===== config.mk =====
export PLATFORM = asap7
export DESIGN_NAME = tpu_aclr_release_seq
export DESIGN_NICKNAME = d
export VERILOG_FILES = /design/src/rtl/tpu_rst_pkg.sv /design/src/rtl/aclr_sync.sv /design/src/rtl/tpu_aclr_release_seq.sv
export SDC_FILE = /design/constraint.sdc
export NUM_CORES = 1
export LEC_CHECK = 0
export BUFFER_PORTS_ARGS = -buffer_cell BUFx2_ASAP7_75t_R
export CAP_MARGIN = 0
export CORE_MARGIN = 2
export CORE_UTILIZATION = 61
export CORNER = BC
export DETAILED_ROUTE_END_ITERATION = 16
export PLACE_DENSITY = 0.85
export SLEW_MARGIN = 30
export SYNTH_ARGS = -nofsm -noshare
export SYNTH_HDL_FRONTEND = slang
export SYNTH_SLANG_ARGS = --single-unit

===== constraint.sdc =====
# times in ps, capacitances in fF
create_clock -name clk -period 286 [get_ports clk]
set_clock_uncertainty 20 [all_clocks]
set_input_delay 28.6 -clock clk [delete_from_list [all_inputs] [get_ports clk]]
set_output_delay 28.6 -clock clk [all_outputs]
set_load 10 [all_outputs]

===== src/rtl/tpu_rst_pkg.sv =====
// tpu_rst_pkg: shared state encoding, default parameters and counter-width helper for the aclr release sequencer
package tpu_rst_pkg;
  typedef enum logic [1:0] {S_SYNC, S_HOLD, S_GAP, S_DONE} rst_seq_state_t;
  localparam int DEF_NUM_STAGES = 4;
  localparam int DEF_SYNC_DEPTH = 2;
  localparam int DEF_HOLD_CYCLES = 16;
  localparam int DEF_GAP_CYCLES = 4;
  localparam int DEF_CNT_WIDTH = 8;
  function automatic int cnt_w(input int n);
    return (n > 1) ? $clog2(n) : 1;
  endfunction
endpackage


===== src/rtl/aclr_sync.sv =====
// aclr_sync: release synchroniser for aclr; the sequencer's state register is its final stage, so the first count starts SYNC_DEPTH edges after release
module aclr_sync #(
  parameter int SYNC_DEPTH = 2
) (
  input  logic clk,
  input  logic aclr,
  output logic rel_sync
);
  localparam int N = SYNC_DEPTH - 1;
  logic [N-1:0] r_chain;
  // shift ones in once aclr has been released
  always_ff @(posedge clk or posedge aclr)
    if (aclr) r_chain <= '0;
    else r_chain <= (r_chain << 1) | N'(1);
  assign rel_sync = r_chain[N-1];
endmodule


===== src/rtl/tpu_aclr_release_seq.sv =====
// tpu_aclr_release_seq: staged per-stage aclr release sequencer; ACLR_SEQ_CNT_EN adds a saturating soft-reset event counter
module tpu_aclr_release_seq
  import tpu_rst_pkg::*;
#(
  parameter int NUM_STAGES = DEF_NUM_STAGES,
  parameter int SYNC_DEPTH = DEF_SYNC_DEPTH,
  parameter int HOLD_CYCLES = DEF_HOLD_CYCLES,
  parameter int GAP_CYCLES = DEF_GAP_CYCLES
`ifdef ACLR_SEQ_CNT_EN
  , parameter int CNT_WIDTH = DEF_CNT_WIDTH
`endif
) (
  input  logic                  clk,
  input  logic                  aclr,
  input  logic                  soft_rst_req,
  output logic [NUM_STAGES-1:0] aclr_out,
  output logic                  rst_busy,
  output logic                  rst_done
`ifdef ACLR_SEQ_CNT_EN
  , output logic [CNT_WIDTH-1:0] rst_event_cnt
`endif
);
  localparam int HW = cnt_w(HOLD_CYCLES);
  localparam int GW = cnt_w(GAP_CYCLES);
  localparam int SW = cnt_w(NUM_STAGES);
  rst_seq_state_t r_state, w_state_nxt;
  logic [HW-1:0] r_hold_cnt, w_hold_nxt;
  logic [GW-1:0] r_gap_cnt, w_gap_nxt;
  logic [SW-1:0] r_stg_idx, w_idx_nxt;
  logic [NUM_STAGES-1:0] r_aclr_out, w_aclr_nxt;
  logic w_rel_sync, w_soft_acc;
  aclr_sync #(.SYNC_DEPTH(SYNC_DEPTH)) u_sync (
    .clk      (clk),
    .aclr     (aclr),
    .rel_sync (w_rel_sync)
  );
  assign w_soft_acc = (r_state == S_DONE) && soft_rst_req;
  // next state, hold/gap countdowns and in-order stage release
  always_comb begin
    w_state_nxt = r_state;
    w_hold_nxt = r_hold_cnt;
    w_gap_nxt = r_gap_cnt;
    w_idx_nxt = r_stg_idx;
    w_aclr_nxt = r_aclr_out;
    case (r_state)
      S_SYNC: if (w_rel_sync) begin
        w_state_nxt = S_HOLD;
        w_hold_nxt = HW'(HOLD_CYCLES - 1);
      end
      S_HOLD: if (r_hold_cnt != '0) w_hold_nxt = r_hold_cnt - HW'(1);
      else begin
        w_aclr_nxt[0] = 1'b0;
        w_state_nxt = (NUM_STAGES == 1) ? S_DONE : S_GAP;
        w_idx_nxt = SW'(1);
        w_gap_nxt = GW'(GAP_CYCLES - 1);
      end
      S_GAP: if (r_gap_cnt != '0) w_gap_nxt = r_gap_cnt - GW'(1);
      else begin
        w_aclr_nxt[r_stg_idx] = 1'b0;
        w_state_nxt = (r_stg_idx == SW'(NUM_STAGES - 1)) ? S_DONE : S_GAP;
        w_idx_nxt = r_stg_idx + SW'(1);
        w_gap_nxt = GW'(GAP_CYCLES - 1);
      end
      default: if (w_soft_acc) begin
        w_aclr_nxt = '1;
        w_state_nxt = S_HOLD;
        w_hold_nxt = HW'(HOLD_CYCLES - 1);
      end
    endcase
  end
  // sequencer registers; aclr forces every stage back into reset immediately
  always_ff @(posedge clk or posedge aclr)
    if (aclr) begin
      r_state <= S_SYNC;
      r_hold_cnt <= '0;
      r_gap_cnt <= '0;
      r_stg_idx <= '0;
      r_aclr_out <= '1;
    end else begin
      r_state <= w_state_nxt;
      r_hold_cnt <= w_hold_nxt;
      r_gap_cnt <= w_gap_nxt;
      r_stg_idx <= w_idx_nxt;
      r_aclr_out <= w_aclr_nxt;
    end
  assign aclr_out = r_aclr_out;
  assign rst_busy = |r_aclr_out;
  assign rst_done = ~rst_busy;
`ifdef ACLR_SEQ_CNT_EN
  logic [CNT_WIDTH-1:0] r_event_cnt;
  // count accepted soft resets, saturating; only aclr clears it
  always_ff @(posedge clk or posedge aclr)
    if (aclr) r_event_cnt <= '0;
    else if (w_soft_acc && r_event_cnt != '1) r_event_cnt <= r_event_cnt + CNT_WIDTH'(1);
  assign rst_event_cnt = r_event_cnt;
`endif
endmodule


==> reports/metrics.cfg, run 1 <==
[status]
outcome = completed

[clock_network]
numCtsBuffers = 3
postCtsSetupBuffers = 0
cts_resized = 0
clk_latency_ps = 32
cts_sinks = 15
h-tree-depth = 1
cts_max_path_buffers = 2
clk_pin_slew_ps = 20
tritoncts = built
root_buffer = BUFx2
cts_hold_buf = 2

[setup_path]
rr_startpoint = r_state[1]$_DFFE_PP0P_
critical_path_class = reg -> reg
crit_required_ps = 294
crit_start = r_state[1]$_DFFE_PP0P_
critical_path.endpoint_type = flip-flop
r2r_slack_ps = 84
r2r_end = r_stg_idx[1]$_DFFE_PP0P_
cp-start-kind = flip-flop
reg2reg_depth = 4
cp_max_fo = 10
arrival_ps = 210

[timing]
max-slew-margin-rel = 0.6892
setup_viol = 0
period_needed_ps = 202.0
worst-slew-pin-transition_ps = 99.46
slew_viol_final = 0
setup_slack_ps = 83.99
grt_setup_unrepaired = false
fin_crit_sh = 0.7063
max_freq_mhz = 4950
final-hold-violation-count = 0
setup_tns_ps = 0

[synthesis]
synth_area_um2 = 12.26
synth_warnings = 1
synthSimpleGateAreaFrac = 0.2247
synthCells = 83
synth_comb_area_leader = simple AND/OR/NAND/NOR gates
synth_compound_area_frac = 0.1986
yosysSeqAreaShare = 0.4637
ys_ff_latch = 15
synth_fa_ha_area_frac = 0
synth.avg_cell_area_um2 = 0.1477
synth-xor-area-share = 0.02616
ys_types = 27

[die]
die_w_um = 8.483
die_h_um = 8.483
dieArea_um2 = 71.96
initial_core_util = 0.6410
rows = 16
top_level_ports = 9
core_um2 = 19.13

[drt]
wl_m4_um = 24
drc = 0
totalWireLength_um = 202
wl_m2_um = 79
route.m3.wl_um = 95
wl_per_cell_um = 1.433
drt_iter0_markers = 24
vias_per_cell = 5.780
antenna_left = 0
dr.pass1.iters = 2
detailroute.via_count = 815

[grt]
grt_pass1_wl_um = 355
grt_usage = 0.03859
busiest_layer = M2
grt_max_degree = 16
grt_pass1_vias = 776
grt_overflow_total = 0
use_m4 = 0.01290
m2_usage = 0.09138
gr-usage-m3 = 0.07137

[power_and_ir_drop]
p_clk_frac = 0.144
intPower_uw = 253.4
p_sw_uw = 188.7
cellPowerDensity_nw_per_um2 = 30170
vdd_drop_max_mv = 8.326
sequentialPowerShare = 0.376
power.leakage_nw = 7.421
combPwrFrac = 0.480
switching_share = 0.4269

[place]
place_area_um2 = 14.06
port_buffers = 8
place_ws_ps = 89.52
place_congestion = 0.5073
dp.final_hpwl_um = 166.4

[cells_and_area]
num-nets-final = 113
area_delta_synth_final_pct = 19.50
antenna_cells = 0
fillers = 101
post_route_cells_drive_above_1_share = 0.3211
postLayoutCellArea_um2 = 14.65
seq_area_um2 = 5.686
multi_input_area_um2 = 5.511

[hold_path]
hold_path.class = in -> reg
holdPathEnd = aclr_out[3]$_DFFE_PP1P_
worstHoldStart = soft_rst_req
hold_depth = 3

[job]
drv_cap = 0

-- sequential cells by signal, summed over array words and instances (netlist names) --
register         flops
aclr_out             4
r_hold_cnt           4
r_gap_cnt            2
r_state              2
r_stg_idx            2
u_sync.rel_sync      1
-- routing by layer --
metal	part of all wire	vias up
M5	0.015	0
M2	0.39	438
M6	0	0
M4	0.12	6
M3	0.47	51
M1	-	320
M7	0	-
-- layout make-up --
type / count / area share
Timing Repair Buffer: 10 / 0.04975
Tap cell: 32 / 0.06368
Multi-Input combinational cell: 50 / 0.3761
Tie cell: 16 / 0.04776
Sequential cell: 15 / 0.3881
Inverter: 14 / 0.04378
Clock buffer: 4 / 0.03085
-- metrics by stage --
stage | total power [mW] | std cells | hold slack (ps) | utilization
detailed placement | 0.3803 | 135 | 18.16 | 0.7348
floorplan | 0.3665 | 98 | 15.15 | -
finish | 0.4421 | 141 | 6.869 | 0.7660
global route | 0.4569 | 141 | 6.503 | 0.7660
CTS | 0.4424 | 141 | 7.066 | 0.7660
global placement | 0.3769 | 135 | 17.49 | 0.7348
-- how the worst max path moves through the flow --
stage | end | depth (start not counted)
finish | r_stg_idx[1]$_DFFE_PP0P_ | 4
global route | r_stg_idx[1]$_DFFE_PP0P_ | 4
CTS | r_stg_idx[1]$_DFFE_PP0P_ | 4
detailed placement | r_stg_idx[1]$_DFFE_PP0P_ | 4
global placement | r_stg_idx[0]$_DFFE_PP0P_ | 4
floorplan | rst_busy | 2
-- worst max-delay path: stages, from the launching register on --
cell and delay [ps]:
DFFASRHQNx1 71, INVx2 30, AND4x1 40, NAND2x1 10, OA211x2 26
-- layout by cell type, fill, tap and decap left out, types with 2 or more instances in the layout --
master | netlist | final
OA211x2 | 3 | 3
OA21x2 | 6 | 6
INVx2 | 2 | 2
INVx1 | 12 | 12
NAND2x1 | 3 | 3
NOR2x1 | 2 | 2
BUFx2 | 0 | 13
OR3x1 | 4 | 4
AND3x1 | 5 | 5
AND4x1 | 4 | 4
AOI22x1 | 2 | 2
AND4x2 | 2 | 2
TIEHIx1 | 1 | 16
DFFASRHQNx1 | 15 | 15
AND2x2 | 3 | 3
OAI21x1 | 5 | 5
AOI21x1 | 2 | 2
-- synth_stat cells --
library cell | n | share of area
DFFASRHQNx1 | 15 | 0.46
INVx1 | 12 | 0.043
OA21x2 | 6 | 0.050
AND3x1 | 5 | 0.036
OAI21x1 | 5 | 0.048
AND4x1 | 4 | 0.033
OR3x1 | 4 | 0.029
AND2x2 | 3 | 0.021
NAND2x1 | 3 | 0.021
OA211x2 | 3 | 0.029
AND4x2 | 2 | 0.019
AOI21x1 | 2 | 0.019
AOI22x1 | 2 | 0.024
BUFx6f | 2 | 0.024
INVx2 | 2 | 0.0095
NOR2x1 | 2 | 0.014
AND3x4 | 1 | 0.017
AO21x2 | 1 | 0.0083
AO32x1 | 1 | 0.0095
BUFx3 | 1 | 0.0071
NAND3x1 | 1 | 0.013
NOR3x1 | 1 | 0.013
OAI22x1 | 1 | 0.012
OR3x2 | 1 | 0.0083
TIEHIx1 | 1 | 0.0036
XNOR2x2 | 1 | 0.013
XOR2x2 | 1 | 0.013
-- power groups by stage --
| stage | combinational, mW | sequential [mW] | clock [mW] |
|---|---|---|---|
| after floorplan | 0.220 | 0.146 | 0 |
| after global placement | 0.210 | 0.167 | 0 |
| after detailed placement | 0.211 | 0.169 | 0 |
| after CTS | 0.212 | 0.166 | 0.0639 |
| after global routing | 0.221 | 0.170 | 0.0667 |
| final | 0.212 | 0.166 | 0.0635 |
-- cell families (layout without fill, tap and decap cells) --
group | Yosys count | in the layout
AND/OR/NAND/NOR | 27 | 27
other | 1 | 16
flip-flops | 15 | 15
buffers and inverters | 17 | 28
XOR/XNOR | 2 | 2
AO/OA/AOI/OAI | 21 | 21
(Power assumes the default switching activity.)
==> inputs of run 2 (changes only) <==
--- a/config.mk
+++ b/config.mk
@@ -8,10 +8,10 @@
 export BUFFER_PORTS_ARGS = -buffer_cell BUFx2_ASAP7_75t_R
 export CAP_MARGIN = 0
 export CORE_MARGIN = 2
-export CORE_UTILIZATION = 61
+export CORE_UTILIZATION = 52
 export CORNER = BC
 export DETAILED_ROUTE_END_ITERATION = 16
-export PLACE_DENSITY = 0.85
+export PLACE_DENSITY = 0.78
 export SLEW_MARGIN = 30
 export SYNTH_ARGS = -nofsm -noshare
 export SYNTH_HDL_FRONTEND = slang
==> constraint.sdc (replaced) <==
# times in ps, capacitances in fF
create_clock -name clk -period 185 [get_ports clk]
set_clock_uncertainty 20 [all_clocks]
set_input_delay 18.5 -clock clk [delete_from_list [all_inputs] [get_ports clk]]
set_output_delay 18.5 -clock clk [all_outputs]
set_load 10 [all_outputs]
==> reports/metrics.cfg, run 2 (synthesized netlist as in run 1, its figures left out) <==
[cells_and_area]
final_cell_mix = TIEHIx1, BUFx2, DFFASRHQNx1, INVx1, BUFx3  ; was TIEHIx1, DFFASRHQNx1, BUFx2, INVx1, OA21x2
post_route_cells_drive_above_1_share = 0.3833  ; was 0.3211
seq_area_um2 = 5.686  ; unchanged
antenna_cells = 0  ; unchanged
multi_input_area_um2 = 5.511  ; unchanged
fillers = 112  ; was 101
area_delta_synth_final_pct = 26.28  ; was 19.50%
num-nets-final = 124  ; was 113

[hold_path]
hold_path.class = in -> reg  ; unchanged
worstHoldStart = soft_rst_req  ; unchanged
holdPathEnd = aclr_out[3]$_DFFE_PP1P_  ; unchanged
hold_depth = 4  ; was 3

[timing]
period_needed_ps = 180.2
setup_tns_ps = 0  ; unchanged
grt_setup_unrepaired = false  ; unchanged
max-slew-margin-rel = 0.6786  ; was 0.6892
worst-slew-pin-transition_ps = 102.8  ; was 99.46 ps
fin_crit_sh = 0.9742
holdWs_ps = 8.669  ; was 6.869 ps
slew_viol_final = 0  ; unchanged
max_freq_mhz = 5549
setup_viol = 0  ; unchanged
final-hold-violation-count = 0  ; unchanged

[die]
die_w_um = 8.855  ; was 8.483 µm
dieArea_um2 = 78.41  ; was 71.96 µm²
die_h_um = 8.855  ; was 8.483 µm
top_level_ports = 9  ; unchanged
core_um2 = 21.81  ; was 19.13 µm²
rows = 17  ; was 16
initial_core_util = 0.5622  ; was 0.6410

[drt]
wl_per_cell_um = 1.442  ; was 1.433 µm
detailroute.via_count = 877  ; was 815
drc = 0  ; unchanged
antenna_left = 0  ; unchanged
totalWireLength_um = 222  ; was 202 µm
drt_iter0_markers = 22  ; was 24
dr.pass1.iters = 2  ; unchanged
vias_per_cell = 5.695  ; was 5.780

[power_and_ir_drop]
intPower_uw = 395.1  ; was 253.4 µW
p_clk_frac = 0.096  ; was 0.144
sequentialPowerShare = 0.324  ; was 0.376
power.leakage_nw = 8.074  ; was 7.421 nW
cellPowerDensity_nw_per_um2 = 44960  ; was 30170 nW/µm²
vdd_drop_max_mv = 13.33  ; was 8.326 mV
combPwrFrac = 0.580  ; was 0.480
p_sw_uw = 301.1  ; was 188.7 µW
switching_share = 0.4325  ; was 0.4269

[clock_network]
h-tree-depth = 1  ; unchanged
clk_latency_ps = 32  ; about the same
clk_pin_slew_ps = 19  ; was 20 ps
root_buffer = BUFx2  ; unchanged
tritoncts = built  ; unchanged
cts_sinks = 15  ; unchanged
cts_max_path_buffers = 2  ; unchanged
numCtsBuffers = 3  ; unchanged

[grt]
grt_pass1_wl_um = 371  ; was 355 µm
grt_pass1_vias = 788  ; was 776
grt_max_degree = 16  ; unchanged
grt_usage = 0.03652  ; was 0.03859
grt_overflow_total = 0  ; unchanged

[job]
drv_cap = 0  ; unchanged

[setup_path]
crit_required_ps = 147  ; was 294 ps
reg2reg_depth = 4  ; unchanged
slowest_stage = DFFASRHQNx1  ; unchanged
cp_max_fo = 3  ; was 10
critical_path.endpoint_type = output pin  ; was flip-flop
path_cells = AND4x1, INVx1, BUFx2  ; was INVx2, AND4x1, NAND2x1, OA211x2
r2r_end = r_stg_idx[1]$_DFFE_PP0P_  ; unchanged
critical_path_class = reg -> out  ; was reg -> reg
rr_startpoint = r_state[0]$_DFFE_PP0P_  ; was r_state[1]$_DFFE_PP0P_
r2r_slack_ps = 15  ; was 84 ps
cp-start-kind = flip-flop  ; unchanged
arrival_ps = 142  ; was 210 ps
critPathMaxStageDelay_ps = 51  ; was 71 ps

[status]
outcome = completed  ; unchanged

[place]
port_buffers = 8  ; unchanged
dp.final_hpwl_um = 175.8  ; was 166.4 µm
place_congestion = 0.4773  ; was 0.5073

run 2: timing repair:
item,in CTS,in global routing
setup buffers,0,0
gates resized for setup,0,0
setup endpoints to repair,0,0
hold endpoints to repair,13,0
hold buffers,4,0
run 2: worst max-delay path by stage:
stage | startpoint | endpoint | slack [ps]
6_report | aclr_out[1]$_DFFE_PP1P_ | rst_busy | 5
5_1_grt | aclr_out[2]$_DFFE_PP1P_ | rst_busy | 0.04
3_5_place_dp | r_state[0]$_DFFE_PP0P_ | r_hold_cnt[3]$_DFFE_PP0P_ | 18
2_1_floorplan | aclr_out[0]$_DFFE_PP1P_ | rst_busy | 5
3_3_place_gp | r_state[0]$_DFFE_PP0P_ | r_stg_idx[1]$_DFFE_PP0P_ | 20
4_1_cts | aclr_out[1]$_DFFE_PP1P_ | rst_busy | 4
run 2: power groups by stage:
stage / combinational (mW) / sequential, mW / clock, mW
global placement: 0.397 / 0.227 / 0
CTS: 0.404 / 0.225 / 0.0679
floorplan: 0.340 / 0.226 / 0
detailed placement: 0.401 / 0.229 / 0
finish: 0.404 / 0.225 / 0.0668
global route: 0.419 / 0.228 / 0.0714
run 2: metrics by stage:
stage	worst slack, ps	cell area (µm²)	instances	util	power [mW]
floorplan	4.613	12.92	98	-	0.5665
global placement	19.78	14.90	146	0.6832	0.6244
detailed placement	17.82	14.90	146	0.6832	0.6298
CTS	4.272	15.48	154	0.7099	0.6974
global route	0.04476	15.48	154	0.7099	0.7187
finish	4.781	15.48	154	0.7099	0.6961
run 2: area by class of cell:
type | count | area share
Multi-Input combinational cell | 50 | 0.3559
Tie cell | 16 | 0.04520
Tap cell | 34 | 0.06403
Clock buffer | 4 | 0.01883
Timing Repair Buffer | 21 | 0.1073
Inverter | 14 | 0.04143
Sequential cell | 15 | 0.3672
run 2: metal layers:
layer	part of all wire	vias up	wire [µm]	global-route usage
M6	0	0	0	0
M2	0.38	482	84	0.08096
M4	0.090	8	20	0.01311
M5	0.027	0	6	0.01168
M1	-	342	-	-
M3	0.50	45	111	0.07120
M7	0	-	0	0
run 2: critical path: cells and delay by family, from the launching register on:
| kind | cells | cell delay (ps) |
|---|---|---|
| flip-flops | 1 | 51 |
| buffers and inverters | 2 | 31 |
| AND/OR/NAND/NOR | 1 | 27 |
==> inputs of run 3 (changes only) <==
--- a/config.mk
+++ b/config.mk
@@ -8,10 +8,10 @@
 export BUFFER_PORTS_ARGS = -buffer_cell BUFx2_ASAP7_75t_R
 export CAP_MARGIN = 0
 export CORE_MARGIN = 2
-export CORE_UTILIZATION = 52
+export CORE_UTILIZATION = 50
 export CORNER = BC
 export DETAILED_ROUTE_END_ITERATION = 16
-export PLACE_DENSITY = 0.78
+export PLACE_DENSITY = 0.75
 export SLEW_MARGIN = 30
 export SYNTH_ARGS = -nofsm -noshare
 export SYNTH_HDL_FRONTEND = slang
==> reports/metrics.cfg, run 3 (synthesized netlist as in run 1, its figures left out) <==
[drt]
route.top_layer_used = M5  ; unchanged
route.m3.wl_um = 117  ; was 111 µm
wl_per_cell_um = 1.439  ; was 1.442 µm
wl_m2_um = 86  ; was 84 µm
wl_m4_um = 18  ; was 20 µm
drt_iter0_markers = 23  ; was 22
dr.pass1.iters = 2  ; unchanged
drc = 0  ; unchanged
detailroute.via_count = 891  ; was 877
antenna_left = 0  ; unchanged
vias_per_cell = 5.675  ; was 5.695
totalWireLength_um = 226  ; was 222 µm

[cells_and_area]
final_cell_mix = BUFx2, TIEHIx1, DFFASRHQNx1, INVx1, BUFx3  ; was TIEHIx1, BUFx2, DFFASRHQNx1, INVx1, BUFx3
antenna_cells = 0  ; unchanged
area_delta_synth_final_pct = 28.30  ; was 26.28%
post_route_cells_drive_above_1_share = 0.3984  ; was 0.3833
post-route-util = 0.7052  ; was 0.7099
final_common_cell = BUFx2
num-nets-final = 127  ; was 124
fin_cells = 157  ; was 154

[die]
die_h_um = 8.952  ; was 8.855 µm
initial_core_util = 0.5497  ; was 0.5622
top_level_ports = 9  ; unchanged
die_w_um = 8.952  ; was 8.855 µm
dieArea_um2 = 80.14  ; was 78.41 µm²
core_um2 = 22.31  ; was 21.81 µm²
rows = 17  ; unchanged

[setup_path]
rr_startpoint = r_state[0]$_DFFE_PP0P_  ; unchanged
reg2reg_depth = 4  ; unchanged
r2r_end = r_stg_idx[0]$_DFFE_PP0P_  ; was r_stg_idx[1]$_DFFE_PP0P_
r2r_slack_ps = 15  ; about the same
critical_path_class = reg -> out  ; unchanged
crit_required_ps = 147  ; about the same
arrival_ps = 140  ; was 142 ps
cp-start-kind = flip-flop  ; unchanged
critical_path.endpoint_type = output pin  ; unchanged
cp_max_fo = 3  ; unchanged

[grt]
grt_overflow_total = 0  ; unchanged
grt_usage = 0.03611  ; was 0.03652
grt_pass1_vias = 839  ; was 788
grt_pass1_wl_um = 377  ; was 371 µm
grt_max_degree = 12  ; was 16

[place]
dp.final_hpwl_um = 180.6  ; was 175.8 µm
place_congestion = 0.4830  ; was 0.4773
dp_cells = 145  ; was 146
port_buffers = 8  ; unchanged

[clock_network]
h-tree-depth = 1  ; unchanged
tritoncts = built  ; unchanged
numCtsBuffers = 3  ; unchanged
clk_latency_ps = 31  ; was 32 ps
cts_sinks = 15  ; unchanged
root_buffer = BUFx2  ; unchanged
clk_pin_slew_ps = 20  ; was 19 ps
cts_max_path_buffers = 2  ; unchanged

[power_and_ir_drop]
combPwrFrac = 0.587  ; was 0.580
power.leakage_nw = 8.308  ; was 8.074 nW
p_sw_uw = 302.5  ; was 301.1 µW
finalPower_uw = 699.2  ; was 696.1 µW
intPower_uw = 396.7  ; was 395.1 µW
vdd_drop_max_mv = 13.66  ; was 13.33 mV
cellPowerDensity_nw_per_um2 = 44450  ; was 44960 nW/µm²
switching_share = 0.4326  ; was 0.4325
sequentialPowerShare = 0.317  ; was 0.324
p_clk_frac = 0.097  ; was 0.096

[job]
drv_cap = 0  ; unchanged

[timing]
setup_viol = 0  ; unchanged
final-hold-violation-count = 0  ; unchanged
fin_crit_sh = 0.9671  ; was 0.9742
worst-slew-pin-transition_ps = 43.57  ; was 102.8 ps
max_freq_mhz = 5589  ; was 5549 MHz
grt_setup_unrepaired = false  ; unchanged
setup_tns_ps = 0  ; unchanged
max-slew-margin-rel = 0.8638  ; was 0.6786
period_needed_ps = 178.9  ; was 180.2 ps
slew_viol_final = 0  ; unchanged

[status]
outcome = completed  ; unchanged

[hold_path]
hold_path.class = in -> async  ; was in -> reg

-- run 3: changes by cell type in the layout (fill, tap and decap cells not counted) --
cell / before / now
BUFx3: 9 / 11
BUFx2: 16 / 17
-- run 3: timing repair --
item                                    in CTS  in global routing
setup buffers                                0                  3
endpoints found under the setup margin       0                  1
hold buffers                                 5                  0
resized for setup                            0                  0
endpoints found under the hold margin       17                  0
-- run 3: final cells by class --
class | instances | area (µm²)
Clock buffer | 4 | 0.2916
Sequential cell | 15 | 5.686
Tie cell | 16 | 0.6998
Timing Repair Buffer | 24 | 1.910
Fill cell | 129 | 6.576
Tap cell | 34 | 0.9914
Multi-Input combinational cell | 50 | 5.511
Inverter | 14 | 0.6415
-- run 3: layer usage --
layer,track usage,vias to the layer above
M2,0.07840,492
M3,0.07549,45
M6,0,0
M4,0.01189,6
M1,-,348
M5,0.008373,0
M7,0,-
-- run 3: critical path, stage by stage, from the launching register on --
cell,delay (ps)
DFFASRHQNx1,49
AND4x1,26
INVx1,7
BUFx2,25
-- run 3: power by group through the flow --
stage	Combinational, mW	Clock, mW	Sequential [mW]
after floorplan	0.340	0	0.226
after global placement	0.389	0	0.225
after detailed placement	0.392	0	0.227
after CTS	0.396	0.0677	0.223
after global routing	0.425	0.0721	0.224
final	0.410	0.0676	0.221
-- run 3: how the worst max path moves through the flow --
| stage | from | to | slack, ps | depth (start not counted) |
|---|---|---|---|---|
| final | aclr_out[0]$_DFFE_PP1P_ | rst_busy | 6 | 3 |
| after global routing | aclr_out[0]$_DFFE_PP1P_ | rst_busy | 2 | 3 |
| after CTS | aclr_out[0]$_DFFE_PP1P_ | rst_busy | 3 | 3 |
| after detailed placement | r_state[1]$_DFFE_PP0P_ | r_stg_idx[1]$_DFFE_PP0P_ | 19 | 4 |
| after global placement | r_state[1]$_DFFE_PP0P_ | r_stg_idx[1]$_DFFE_PP0P_ | 20 | 4 |
| after floorplan | aclr_out[0]$_DFFE_PP1P_ | rst_busy | 5 | 2 |
-- run 3: through the flow --
| stage | hold slack [ps] | worst slack (ps) | cell area, µm² |
|---|---|---|---|
| after floorplan | 5.054 | 4.613 | 12.92 |
| after global placement | 12.16 | 20.46 | 14.81 |
| after global routing | 2.493 | 1.841 | 15.73 |
| after detailed placement | 12.70 | 18.66 | 14.81 |
| final | 1.600 | 6.086 | 15.73 |
| after CTS | 2.487 | 3.024 | 15.47 |
